**src/rtl/mips_ctrl_pkg.sv**
```systemverilog
// Shared definitions for the MIPS control units.
// Contains the multicycle FSM state encoding, the opcode and funct field
// values, the ALUOp / ALUControl encodings, and the ALUSrcB / PCSrc
// mux-select encodings used by the datapath.
package mips_ctrl_pkg;

  typedef enum logic [3:0] {
    S_FETCH    = 4'd0,
    S_DECODE   = 4'd1,
    S_MEMADR   = 4'd2,
    S_MEMREAD  = 4'd3,
    S_MEMWB    = 4'd4,
    S_MEMWRITE = 4'd5,
    S_EXECUTE  = 4'd6,
    S_ALUWB    = 4'd7,
    S_BRANCH   = 4'd8,
    S_ADDIEX   = 4'd9,
    S_ADDIWB   = 4'd10,
    S_JUMP     = 4'd11
  } state_t;

  localparam logic [5:0] OP_RTYPE = 6'b000000;
  localparam logic [5:0] OP_LW    = 6'b100011;
  localparam logic [5:0] OP_SW    = 6'b101011;
  localparam logic [5:0] OP_BEQ   = 6'b000100;
  localparam logic [5:0] OP_BNE   = 6'b000101;
  localparam logic [5:0] OP_ADDI  = 6'b001000;
  localparam logic [5:0] OP_J     = 6'b000010;

  localparam logic [5:0] FN_ADD = 6'b100000;
  localparam logic [5:0] FN_SUB = 6'b100010;
  localparam logic [5:0] FN_AND = 6'b100100;
  localparam logic [5:0] FN_OR  = 6'b100101;
  localparam logic [5:0] FN_SLT = 6'b101010;

  typedef enum logic [1:0] {
    ALUOP_ADD   = 2'b00,
    ALUOP_SUB   = 2'b01,
    ALUOP_FUNCT = 2'b10
  } aluop_t;

  localparam logic [2:0] ALUC_AND = 3'b000;
  localparam logic [2:0] ALUC_OR  = 3'b001;
  localparam logic [2:0] ALUC_ADD = 3'b010;
  localparam logic [2:0] ALUC_SUB = 3'b110;
  localparam logic [2:0] ALUC_SLT = 3'b111;

  localparam logic [1:0] SRCB_B       = 2'b00;
  localparam logic [1:0] SRCB_FOUR    = 2'b01;
  localparam logic [1:0] SRCB_IMM     = 2'b10;
  localparam logic [1:0] SRCB_IMM_SH2 = 2'b11;

  localparam logic [1:0] PCSRC_ALU    = 2'b00;
  localparam logic [1:0] PCSRC_ALUOUT = 2'b01;
  localparam logic [1:0] PCSRC_JUMP   = 2'b10;

endpackage

```
**src/rtl/mips_alu_decoder.sv**
```systemverilog
// Combinational ALU decoder: maps ALUOp plus the R-type funct field to the
// 3-bit ALU operation. Shared with the single-cycle control unit.
// Ports:
//   alu_op_i      - add / sub / decode-funct request from the main control
//   funct_i       - IR[5:0]
//   alu_control_o - ALU operation select
module mips_alu_decoder
  import mips_ctrl_pkg::*;
(
  input  aluop_t      alu_op_i,
  input  logic [5:0]  funct_i,
  output logic [2:0]  alu_control_o
);

  always_comb begin
    alu_control_o = ALUC_ADD;
    case (alu_op_i)
      ALUOP_ADD: alu_control_o = ALUC_ADD;
      ALUOP_SUB: alu_control_o = ALUC_SUB;
      default: begin
        case (funct_i)
          FN_ADD:  alu_control_o = ALUC_ADD;
          FN_SUB:  alu_control_o = ALUC_SUB;
          FN_AND:  alu_control_o = ALUC_AND;
          FN_OR:   alu_control_o = ALUC_OR;
          FN_SLT:  alu_control_o = ALUC_SLT;
          default: alu_control_o = ALUC_AND;
        endcase
      end
    endcase
  end

endmodule

```
**src/rtl/mips_multicycle_control.sv**
```systemverilog
// Moore-style control FSM for the MIPS multicycle datapath.
// Sequences fetch/decode/execute/memory/writeback, waits on MemReady in the
// memory-touching states (when MEM_WAIT_EN), flags unsupported opcodes with
// IllegalOp and counts retired instructions in InstrCount.
// Ports:
//   CLK, RST            - clock, synchronous active-high reset
//   Opcode, Funct       - instruction register fields
//   Zero, MemReady      - ALU zero flag, memory access complete
//   PCEn ... ALUControl - datapath control strobes and mux selects
//   IllegalOp           - pulse in DECODE for an unsupported opcode
//   InstrCount          - retired-instruction counter (wraps)
//   StateDbg            - current FSM state, for observation
// All outputs are forced to zero while RST is high.
module mips_multicycle_control
  import mips_ctrl_pkg::*;
#(
  parameter int unsigned ALU_CTRL_W  = 3,
  parameter bit          MEM_WAIT_EN = 1'b1,
  parameter bit          BNE_EN      = 1'b1,
  parameter int unsigned COUNT_W     = 16
) (
  input  logic                  CLK,
  input  logic                  RST,
  input  logic [5:0]            Opcode,
  input  logic [5:0]            Funct,
  input  logic                  Zero,
  input  logic                  MemReady,
  output logic                  PCEn,
  output logic                  IorD,
  output logic                  MemWrite,
  output logic                  IRWrite,
  output logic                  RegDst,
  output logic                  MemtoReg,
  output logic                  RegWrite,
  output logic                  ALUSrcA,
  output logic [1:0]            ALUSrcB,
  output logic [1:0]            PCSrc,
  output logic [ALU_CTRL_W-1:0] ALUControl,
  output logic                  IllegalOp,
  output logic [COUNT_W-1:0]    InstrCount,
  output state_t                StateDbg
);

  state_t               state_q, state_d;
  logic [COUNT_W-1:0]   count_q;
  logic                 go, retire;
  logic                 iord, memwrite, irwrite, regdst, memtoreg, regwrite;
  logic                 srca, pcwrite, branch, branch_ne, illegal;
  logic [1:0]           srcb, pcsrc;
  aluop_t               alu_op;
  logic [2:0]           alu_ctrl;

  assign go = MEM_WAIT_EN ? MemReady : 1'b1;

  always_comb begin
    state_d   = state_q;
    retire    = 1'b0;
    iord      = 1'b0;
    memwrite  = 1'b0;
    irwrite   = 1'b0;
    regdst    = 1'b0;
    memtoreg  = 1'b0;
    regwrite  = 1'b0;
    srca      = 1'b0;
    srcb      = SRCB_B;
    pcsrc     = PCSRC_ALU;
    alu_op    = ALUOP_ADD;
    pcwrite   = 1'b0;
    branch    = 1'b0;
    branch_ne = 1'b0;
    illegal   = 1'b0;
    case (state_q)
      S_FETCH: begin
        srcb    = SRCB_FOUR;
        irwrite = go;
        pcwrite = go;
        if (go) state_d = S_DECODE;
      end
      S_DECODE: begin
        srcb = SRCB_IMM_SH2;
        case (Opcode)
          OP_LW, OP_SW: state_d = S_MEMADR;
          OP_RTYPE:     state_d = S_EXECUTE;
          OP_BEQ:       state_d = S_BRANCH;
          OP_BNE:       if (BNE_EN) state_d = S_BRANCH;
                        else        illegal = 1'b1;
          OP_ADDI:      state_d = S_ADDIEX;
          OP_J:         state_d = S_JUMP;
          default:      illegal = 1'b1;
        endcase
        // An illegal opcode still retires: the FSM returns to FETCH.
        if (illegal) begin
          state_d = S_FETCH;
          retire  = 1'b1;
        end
      end
      S_MEMADR: begin
        srca    = 1'b1;
        srcb    = SRCB_IMM;
        state_d = (Opcode == OP_SW) ? S_MEMWRITE : S_MEMREAD;
      end
      S_MEMREAD: begin
        iord = 1'b1;
        if (go) state_d = S_MEMWB;
      end
      S_MEMWB: begin
        memtoreg = 1'b1;
        regwrite = 1'b1;
        state_d  = S_FETCH;
        retire   = 1'b1;
      end
      S_MEMWRITE: begin
        iord     = 1'b1;
        memwrite = 1'b1;
        if (go) begin
          state_d = S_FETCH;
          retire  = 1'b1;
        end
      end
      S_EXECUTE: begin
        srca    = 1'b1;
        alu_op  = ALUOP_FUNCT;
        state_d = S_ALUWB;
      end
      S_ALUWB: begin
        regdst   = 1'b1;
        regwrite = 1'b1;
        state_d  = S_FETCH;
        retire   = 1'b1;
      end
      S_BRANCH: begin
        srca   = 1'b1;
        alu_op = ALUOP_SUB;
        pcsrc  = PCSRC_ALUOUT;
        if (BNE_EN && (Opcode == OP_BNE)) branch_ne = 1'b1;
        else                              branch    = 1'b1;
        state_d = S_FETCH;
        retire  = 1'b1;
      end
      S_ADDIEX: begin
        srca    = 1'b1;
        srcb    = SRCB_IMM;
        state_d = S_ADDIWB;
      end
      S_ADDIWB: begin
        regwrite = 1'b1;
        state_d  = S_FETCH;
        retire   = 1'b1;
      end
      S_JUMP: begin
        pcsrc   = PCSRC_JUMP;
        pcwrite = 1'b1;
        state_d = S_FETCH;
        retire  = 1'b1;
      end
      default: state_d = S_FETCH;
    endcase
  end

  always_ff @(posedge CLK) begin
    if (RST) begin
      state_q <= S_FETCH;
      count_q <= '0;
    end else begin
      state_q <= state_d;
      if (retire) count_q <= count_q + COUNT_W'(1);
    end
  end

  mips_alu_decoder u_alu_dec (
    .alu_op_i      (alu_op),
    .funct_i       (Funct),
    .alu_control_o (alu_ctrl)
  );

  // Ternaries (not AND-masking) so reset forces clean zeros even before the
  // first clock edge has initialised the state register.
  assign PCEn       = RST ? 1'b0 : (pcwrite | (branch & Zero) | (branch_ne & ~Zero));
  assign IorD       = RST ? 1'b0 : iord;
  assign MemWrite   = RST ? 1'b0 : memwrite;
  assign IRWrite    = RST ? 1'b0 : irwrite;
  assign RegDst     = RST ? 1'b0 : regdst;
  assign MemtoReg   = RST ? 1'b0 : memtoreg;
  assign RegWrite   = RST ? 1'b0 : regwrite;
  assign ALUSrcA    = RST ? 1'b0 : srca;
  assign ALUSrcB    = RST ? 2'b00 : srcb;
  assign PCSrc      = RST ? 2'b00 : pcsrc;
  assign ALUControl = RST ? '0 : ALU_CTRL_W'(alu_ctrl);
  assign IllegalOp  = RST ? 1'b0 : illegal;
  assign InstrCount = RST ? '0 : count_q;
  assign StateDbg   = RST ? S_FETCH : state_q;

endmodule

```
**config.mk**
```make
export PLATFORM = ihp-sg13g2
export DESIGN_NAME = mips_multicycle_control
export DESIGN_NICKNAME = d
export VERILOG_FILES = /design/src/rtl/mips_ctrl_pkg.sv /design/src/rtl/mips_alu_decoder.sv /design/src/rtl/mips_multicycle_control.sv
export SDC_FILE = /design/constraint.sdc
export NUM_CORES = 1
export LEC_CHECK = 0
export BUFFER_PORTS_ARGS = -buffer_cell sg13g2_buf_4
export CAP_MARGIN = 30
export CORE_UTILIZATION = 60
export CTS_BUF_LIST = sg13g2_buf_4
export DETAILED_ROUTE_END_ITERATION = 10
export PLACE_DENSITY = 0.95
export SLEW_MARGIN = 25
export SYNTH_ARGS = -nofsm -noshare
export SYNTH_HDL_FRONTEND = slang
export SYNTH_HIERARCHICAL = 1
export SYNTH_SLANG_ARGS = --single-unit
```
**constraint.sdc**
```tcl
create_clock -name CLK -period 1.9 [get_ports CLK]
set_input_delay 0.38 -clock CLK [delete_from_list [all_inputs] [get_ports CLK]]
set_output_delay 0.38 -clock CLK [all_outputs]
set_load 0.03 [all_outputs]
```
== Yosys cells after proc, flatten, opt, wreduce, memory -nomap -nowiden ==
Index checks and enable logic that the tools add are counted.

* Add/sub/neg operators: 1
* Equal/unequal tests: 26
* Multiplexer cells: 44
* Bitwise operators: 5
* Reduce and logical (&&, ||, !) cells: 12

{| class="wikitable"
|+ Operator list
! cell !! count
|-
| $eq A6 B6 Y1 const B || 6
|-
| $pmux W4 S7 || 1
|-
| $mux W1 || 25
|-
| $mux W4 || 5
|-
| $pmux W4 S5 || 1
|-
| $add A16 B1 Y16 const B || 1
|-
| $eq A4 B3 Y1 const B || 4
|-
| $eq A4 B4 Y1 const B || 4
|-
| $mux W16 || 1
|-
| $eq A6 B3 Y1 const B || 2
|-
| $pmux W3 S4 || 1
|-
| $eq A4 B2 Y1 const B || 2
|-
| $pmux W2 S2 || 2
|-
| $reduce_or A2 Y1 || 4
|-
| $ne A7 B3 Y1 const B || 1
|-
| $reduce_or A7 Y1 || 1
|-
| $eq A6 B2 Y1 const B || 1
|-
| $eq A6 B4 Y1 const B || 1
|-
| $logic_not A6 Y1 || 1
|-
| $mux W3 || 2
|-
| $ne A2 B2 Y1 const B || 3
|-
| $pmux W2 S3 || 1
|-
| $pmux W3 S2 || 1
|-
| $reduce_or A5 Y1 || 1
|-
| 13 further kinds || 16
|}

* Register bits after elaboration: 20
* Bits of input ports: 16
* Output and inout bits: 36
* Logic and storage cells: 90

== Depth between registers and ports, before layout ==
Gate-level depths: netlist of run 1.

* Depth after elaboration: 7
* Gate-level depth with buffers: 8
* Depth with buffers taken out: 6

== Cells and area by module ==
The synthesis of run 1 kept the hierarchy.

{| class="wikitable"
|+ By module, submodules not included
! module !! times used !! cells each !! area each (um^2) !! sequential area each (um^2)
|-
| mips_multicycle_control || 1 || 217 || 2,935.6 || 979.8
|-
| mips_alu_decoder || 1 || 12 || 114.3 || 0.0
|}

== Worst setup path after synthesis of run 1 ==
No wires, ideal clock.

* Path kind: input -> output
* Start: input RST
* End: output PCEn
* Data arrival time: 1.239 ns
* Data required time: 1.520 ns
* Path slack: 0.281 ns
* Stages: 4
* Path buffers: 1
* Path through: buf_1 nor4_1 nor2_1 nand2_1

* Longest elaborated chain between the ends: 1

{| class="wikitable"
|+ Ends and longest elaborated chain
! item !! line !! text
|-
| from (decl) || mips_multicycle_control.sv:23 || <nowiki>input logic RST,</nowiki>
|-
| $mux W1 || mips_multicycle_control.sv:178 || <nowiki>assign PCEn = RST ? 1'b0 : (pcwrite | (branch & Zero) | (branch_ne & ~Zero));</nowiki>
|-
| to (decl) || mips_multicycle_control.sv:28 || <nowiki>output logic PCEn,</nowiki>
|}

Every way passes these cells.

== Worst setup path in the final report of run 1 ==
* Start: register state_q[0]
* End: output ALUControl[0]

* Longest elaborated chain between the ends: 5
* Elaborated cells on any way between the ends: 7
* Classes of those cells: eq/ne (3); mux (3); reduce/logical (1)

{| class="wikitable"
|+ Ends and longest elaborated chain
! item !! line !! text
|-
| from (decl) || mips_multicycle_control.sv:44 || <nowiki>state_t state_q, state_d;</nowiki>
|-
| from (signal assigned) || mips_multicycle_control.sv:165 || <nowiki>state_q <= state_d;</nowiki>
|-
| $eq A4 B4 Y1 or $eq A4 B3 Y1 (tied branches) || mips_multicycle_control.sv:72 || <nowiki>case (state_q)</nowiki>
|-
| $pmux W2 S2 (*) || mips_multicycle_control.sv:72 ||
|-
| net alu_op[1] || mips_multicycle_control.sv:50 || <nowiki>aluop_t alu_op;</nowiki>
|-
| $eq A2 B1 Y1 or $logic_not A2 Y1 (tied branches) || mips_alu_decoder.sv:17 || <nowiki>case (alu_op_i)</nowiki>
|-
| $pmux W3 S2 (*) || mips_alu_decoder.sv:17 ||
|-
| net alu_ctrl[0] || mips_multicycle_control.sv:51 || <nowiki>logic [2:0] alu_ctrl;</nowiki>
|-
| $mux W3 (*) || mips_multicycle_control.sv:188 || <nowiki>assign ALUControl = RST ? '0 : ALU_CTRL_W'(alu_ctrl);</nowiki>
|-
| to (decl) || mips_multicycle_control.sv:38 || <nowiki>output logic [ALU_CTRL_W-1:0] ALUControl,</nowiki>
|}

Mark *: on every way through the listed nets, which the timed path passes. The rest lies on a longest branch.

==> flow_summary_export.csv, run 1 <==
group,metric,value,unit
setup_path,worst_ep_required_time,1.52,ns
setup_path,crit_type,"reg2out",
cts,cts-hold-fix-buffers,0,
timing,skew,0.00242,ns
synth,syn_area,0.00305,mm^2
synth,ys_types,33,
setup_path,crit_arrival,1.32,ns
cells_and_area,fillers,211,
timing,setup-tns-final,0,ns
synth,synth_commonest_cells,"nor2_1, nor2b_1, dfrbpq_1",
cells_and_area,fin_nets,327,
synth,synth.area.top_cells,"dfrbpq_1, nor2_1, nor2b_1",
cts,clkTransAtPathRegs,0.04,ns
timing,min_period_over_period,89.2,%
placed_design,dp_hpwl,5150,um
drt,viasPerCell,5.63,
drt,num_vias,1739,
timing,max_slew_margin,83.4,%
cts,clockBufferDepth,2,
timing,tightest_slew,0.417,ns
power_and_ir_drop,cellLeakagePower,76.0,nW
timing,drv_fanout,0,
synth,synth_top_cell_area_share,32.1,%
floorplanning,initial_core_util,63.5,%
cells_and_area,final_cells,309,
floorplanning,dieArea,0.0113,mm^2
timing,finalSetupViolCount,0,
setup_path,ff2ff_setup_slack,0.27,ns
drt,drt-total-wl,6240,um
drt,drt_iter0_markers,140,
hold_path,min_path_type,"reg2reg",
synth,synth_top_cell_by_area,"dfrbpq_1",
cts,htreeDepth,2,
synth,seq_area_frac_synth,32.1,%
run,drv_cap,0,
synth,synth.most_common_cell,"nor2_1",
setup_path,critPathLaunch,"state_q[0]",
cts,cts_root_buffer,"buf_4",
synth,synth_ff_type,"dfrbpq_1",
cells_and_area,final_layout_size_suffix_gt1_share,23.3,%
placed_design,portBuffers,51,
grt,globalRouteOverflowTotal,0,
floorplanning,taps,0,
floorplanning,io_pins,52,
status,outcome,"completed",
timing,fmax,590,MHz
power_and_ir_drop,power.density,328,mW/mm^2
setup_path,cp-endpoint,"ALUControl[0]",
cts,cts_setup_buffers,0,
cells_and_area,diodes,0,
synth,synth_seq_cells,20,
cts,post_cts_resized,0,
setup_path,r2r-end,"count_q[8]",
drt,ant_nets,0,
placed_design,dp_cells,304,
timing,finalHoldViolCount,0,
drt,routedWlPerCell,20.2,um
timing,slew_viol_final,0,
grt,grt_use_total,8.07,%
placed_design,place.gp.congestion,0.512,
floorplanning,die_width,106,um
grt,grt_pass1_wl,10200,um
setup_path,rr_startpoint,"state_q[0]",
floorplanning,die-height,106,um
setup_path,startpoint_type,"flip-flop",
grt,antenna_found_initial,0,
grt,grt_max_degree,9,
cts,cts_made_buffers,5,
drt,dr.pass1.iters,4,
synth,yosys_warnings,4,
cts,clock_latency,0.18,ns
setup_path,cp-end-kind,"output pin",
timing,fin_crit,1.70,ns
setup_path,critPathMaxFanout,8,
cells_and_area,syn2layout_area_growth,31.1,%
cts,cts_tree,"built",
synth,syn_avg_cell_area,13.3,um^2
synth,syn_inst,229,
timing,rsz0062_at_grt,"false",
drt,post-route-drc-count,0,
cts,cts_sinks,20,
power_and_ir_drop,vdd_drop_max,3450,uV
floorplanning,core,0.00480,mm^2
floorplanning,rows,18,
grt,grt_pass1_vias,1751,
setup_path,reg2reg_depth,8,
[routing by layer]
layer	track usage [%]	wire length [um]	share of wire [%]
Metal5	0	0	0
Metal4	0.349	249	4.0
Metal3	12.4	2650	42
Metal2	20.6	3340	54
[layout make-up]
| type | instances | area, um^2 | area share [%] |
|---|---|---|---|
| Sequential cell | 20 | 980 | 24.5 |
| Inverter | 8 | 45.4 | 1.13 |
| Clock buffer | 5 | 72.6 | 1.81 |
| Tie cell | 20 | 145 | 3.63 |
| Multi-Input combinational cell | 186 | 1880 | 47.0 |
| Timing Repair Buffer | 70 | 878 | 22.0 |
[cell families after synthesis]
group,Yosys count,share of synthesized area (%)
XOR/XNOR,14,6.66
flip-flops,20,32.1
multiplexers,7,4.16
buffers and inverters,22,6.31
other,1,0.238
AND/OR/NAND/NOR,131,37.8
AO/OA/AOI/OAI,34,12.7
[where the power goes]
group / internal, mW / total [mW] / switching (mW)
clock network: 0.0965 / 0.181 / 0.0840
logic: 0.179 / 0.479 / 0.300
registers: 0.619 / 0.651 / 0.0322
[worst max-delay path: stages, from the launching register on]
cell	delay, ns
dfrbpq_1	0.26
inv_2	0.12
nand2_1	0.15
nor3_2	0.17
nand3b_1	0.12
a21oi_1	0.07
nor2b_1	0.11
buf_4	0.12
[sequential cells by signal (all words and copies together) (netlist names)]
name / flops
count_q: 16
state_q: 4
[stage by stage]
stage,utilization [%],hold slack [ns],instance area (um^2),worst slack [ns],power [mW]
3_3_place_gp,81.6,0.319,3920,0.323,1.12
6_report,83.3,0.326,4000,0.204,1.31
3_5_place_dp,81.6,0.315,3920,0.268,1.13
2_1_floorplan,-,0.298,3190,0.281,1.00
4_1_cts,83.1,0.328,3990,0.0927,1.31
5_1_grt,83.3,0.353,4000,0.0672,1.38
[layout by cell type, fill, tap and decap left out, drive strengths merged]
master	instances
nor2b	22
nand4	7
xor2	1
mux2	7
a21o	2
a22oi	3
and4	3
tiehi	20
nor3	9
and2	6
dfrbpq	20
a21oi	20
and3	2
inv	8
xnor2	13
a221oi	2
or2	2
nand2b	4
buf	75
o21ai	7
nand3b	3
nor4	3
nor2	39
nand2	18
nand3	13
[how the worst min path moves through the flow]
stage / start / cells after the start / endpoint / slack, ns
2_1_floorplan: count_q[4] / 2 / count_q[4] / 0.30
3_3_place_gp: count_q[12] / 2 / count_q[12] / 0.32
3_5_place_dp: count_q[4] / 2 / count_q[4] / 0.31
4_1_cts: count_q[4] / 2 / count_q[4] / 0.33
5_1_grt: count_q[8] / 2 / count_q[8] / 0.35
6_report: count_q[4] / 2 / count_q[4] / 0.33
No activity file was read; power rests on OpenSTA's default activity.
==> run 2: changes to the inputs <==
- CELL_PAD_IN_SITES_DETAIL_PLACEMENT: not set -> 0
- CELL_PAD_IN_SITES_GLOBAL_PLACEMENT: not set -> 1
- CORE_UTILIZATION: 60 -> 45
==> flow_summary_export.csv, run 2 (synthesis results as in run 1) <==
group,metric,value,unit
status,outcome,"completed",
power_and_ir_drop,seq_power_share,49.5,%
placed_design,place.gp.congestion,0.487,
drt,post-route-drc-count,0,
setup_path,critPathMaxFanout,8,
cells_and_area,fin_util,61.5,%
grt,top_usage_layer,"Metal2",
setup_path,cp-end-kind,"output pin",
grt,globalRouteOverflowTotal,0,
drt,viasPerCell,5.40,
timing,rsz0062_at_grt,"false",
power_and_ir_drop,vdd_drop_max,4180,uV
drt,ant_nets,0,
grt,grt_pass1_vias,1759,
timing,finalSetupViolCount,0,
drt,routedWlPerCell,20.6,um
cts,cts_root_buffer,"buf_4",
setup_path,crit_arrival,1.30,ns
hold_path,min_path_cells,2,
power_and_ir_drop,internal_power,0.896,mW
cells_and_area,syn2layout_area_growth,30.6,%
timing,finalHoldViolCount,0,
grt,metal3_usage,10.7,%
timing,setup-tns-final,0,ns
drt,drt-total-wl,6310,um
timing,fmax,594,MHz
floorplanning,rows,21,
cts,clockBufferDepth,2,
drt,dr.pass1.iters,4,
floorplanning,io_pins,52,
power_and_ir_drop,pwr-share-comb,36.4,%
hold_path,min_path_type,"reg2reg",
cts,cts_tree,"built",
cells_and_area,fillers,367,
grt,use_metal4,0,%
floorplanning,taps,0,
cells_and_area,diodes,0,
cells_and_area,layout_commonest_cell,"buf_4",
cells_and_area,fin_nets,324,
power_and_ir_drop,cellLeakagePower,178,nW
drt,wl_metal2,3430,um
drt,metal4_length,50,um
timing,fin_crit,1.68,ns
cells_and_area,top_regs,"count_q (16), state_q (4)",
hold_path,hold_start,"count_q[12]",
setup_path,crit_type,"reg2out",
cts,cts_setup_buffers,0,
setup_path,startpoint_type,"flip-flop",
setup_path,reg2reg_depth,8,
cts,clkTransAtPathRegs,0.04,ns
setup_path,rr_startpoint,"state_q[1]",
timing,drv_fanout,0,
setup_path,r2r-end,"count_q[9]",
timing,skew,0.00194,ns
cells_and_area,largest_reg_flops,16,
floorplanning,core,0.00648,mm^2
power_and_ir_drop,switching_share,31.9,%
cts,cts_sinks,20,
floorplanning,initial_core_util,47.1,%
placed_design,portBuffers,51,
drt,routed-wl-metal3,2830,um
timing,min_period_over_period,88.7,%
placed_design,dp_hpwl,5240,um
timing,max_slew_margin,85.4,%
cts,clock_latency,0.19,ns
grt,grt_pass1_wl,10400,um
drt,drt_iter0_markers,59,
grt,grt_max_degree,9,
grt,grt_use_total,6.56,%
drt,num_vias,1652,
hold_path,min_to,"count_q[12]",
setup_path,ff2ff_setup_slack,0.25,ns
run,drv_cap,0,
power_and_ir_drop,power_frac_clock,14.2,%
timing,tightest_slew,0.365,ns
floorplanning,dieArea,0.0138,mm^2
power_and_ir_drop,p_sw,0.420,mW
cts,htreeDepth,2,
cells_and_area,final_layout_size_suffix_gt1_share,23.9,%
floorplanning,die_width,117,um
grt,use_metal2,16.3,%
timing,slew_viol_final,0,
floorplanning,die-height,117,um
cts,cts_made_buffers,5,
cells_and_area,largest_register,"count_q",
setup_path,worst_ep_required_time,1.52,ns
cells_and_area,mostFrequentLayoutCells,"buf_4, nor2_1, nor2b_1, dfrbpq_1, tiehi",
grt,antenna_found_initial,0,
power_and_ir_drop,power.density,331,mW/mm^2
## run 2: cell types whose count changed in the layout (fill, tap and decap cells not counted)
| cell | delta |
|---|---|
| buf_1 | -4 |
| buf_4 | +1 |
## run 2: what timing repair did
action                                  CTS  global route
hold buffers                              0             0
resized for setup                         0             1
endpoints found under the setup margin    0             2
## run 2: stage by stage
| step | worst slack, ns | cells | total power, mW | hold WS (ns) | cell area, um^2 |
|---|---|---|---|---|---|
| CTS | 0.108 | 306 | 1.32 | 0.339 | 3980 |
| global route | 0.0875 | 306 | 1.39 | 0.349 | 3980 |
| floorplan | 0.281 | 248 | 1.00 | 0.298 | 3190 |
| finish | 0.216 | 306 | 1.32 | 0.335 | 3980 |
| global placement | 0.312 | 301 | 1.13 | 0.313 | 3900 |
| detailed placement | 0.258 | 301 | 1.13 | 0.326 | 3900 |
## run 2: critical path, cell delays in order (launching register included)
cell      delay, ns
dfrbpq_1       0.26
inv_2          0.11
nand2_1        0.17
nor3_2         0.17
nand2_1        0.09
o21ai_1        0.08
nor2b_1        0.12
buf_4          0.13
## run 2: worst max path at each step
stage	startpoint	end	slack, ns	cells past startpoint
after floorplan	RST	PCEn	0.28	4
after global placement	MemReady	count_q[12]	0.31	8
after detailed placement	MemReady	count_q[9]	0.26	8
after CTS	state_q[0]	ALUControl[0]	0.11	7
after global routing	state_q[0]	ALUControl[0]	0.09	7
final	state_q[0]	ALUControl[2]	0.22	7
## run 2: cell type report
cell class,count,area (um^2),area share (%)
multi-input cells,186,1880,47.1
clock buffers,5,72.6,1.82
flip-flops and latches,20,980,24.6
repair buffers,67,864,21.7
inverters,8,45.4,1.14
tie cells,20,145,3.64
## run 2: layer usage
layer / share of wire, % / vias up
Metal4: 0.79 / 0
Metal2: 54 / 715
Metal5: 0 / -
Metal3: 45 / 10
Metal1: - / 927
## run 2: power groups by stage
stage	clock [mW]	combinational, mW	sequential, mW
global route	0.211	0.526	0.655
finish	0.186	0.479	0.652
global placement	0	0.472	0.654
detailed placement	0	0.475	0.657
floorplan	0	0.357	0.644
CTS	0.195	0.477	0.650
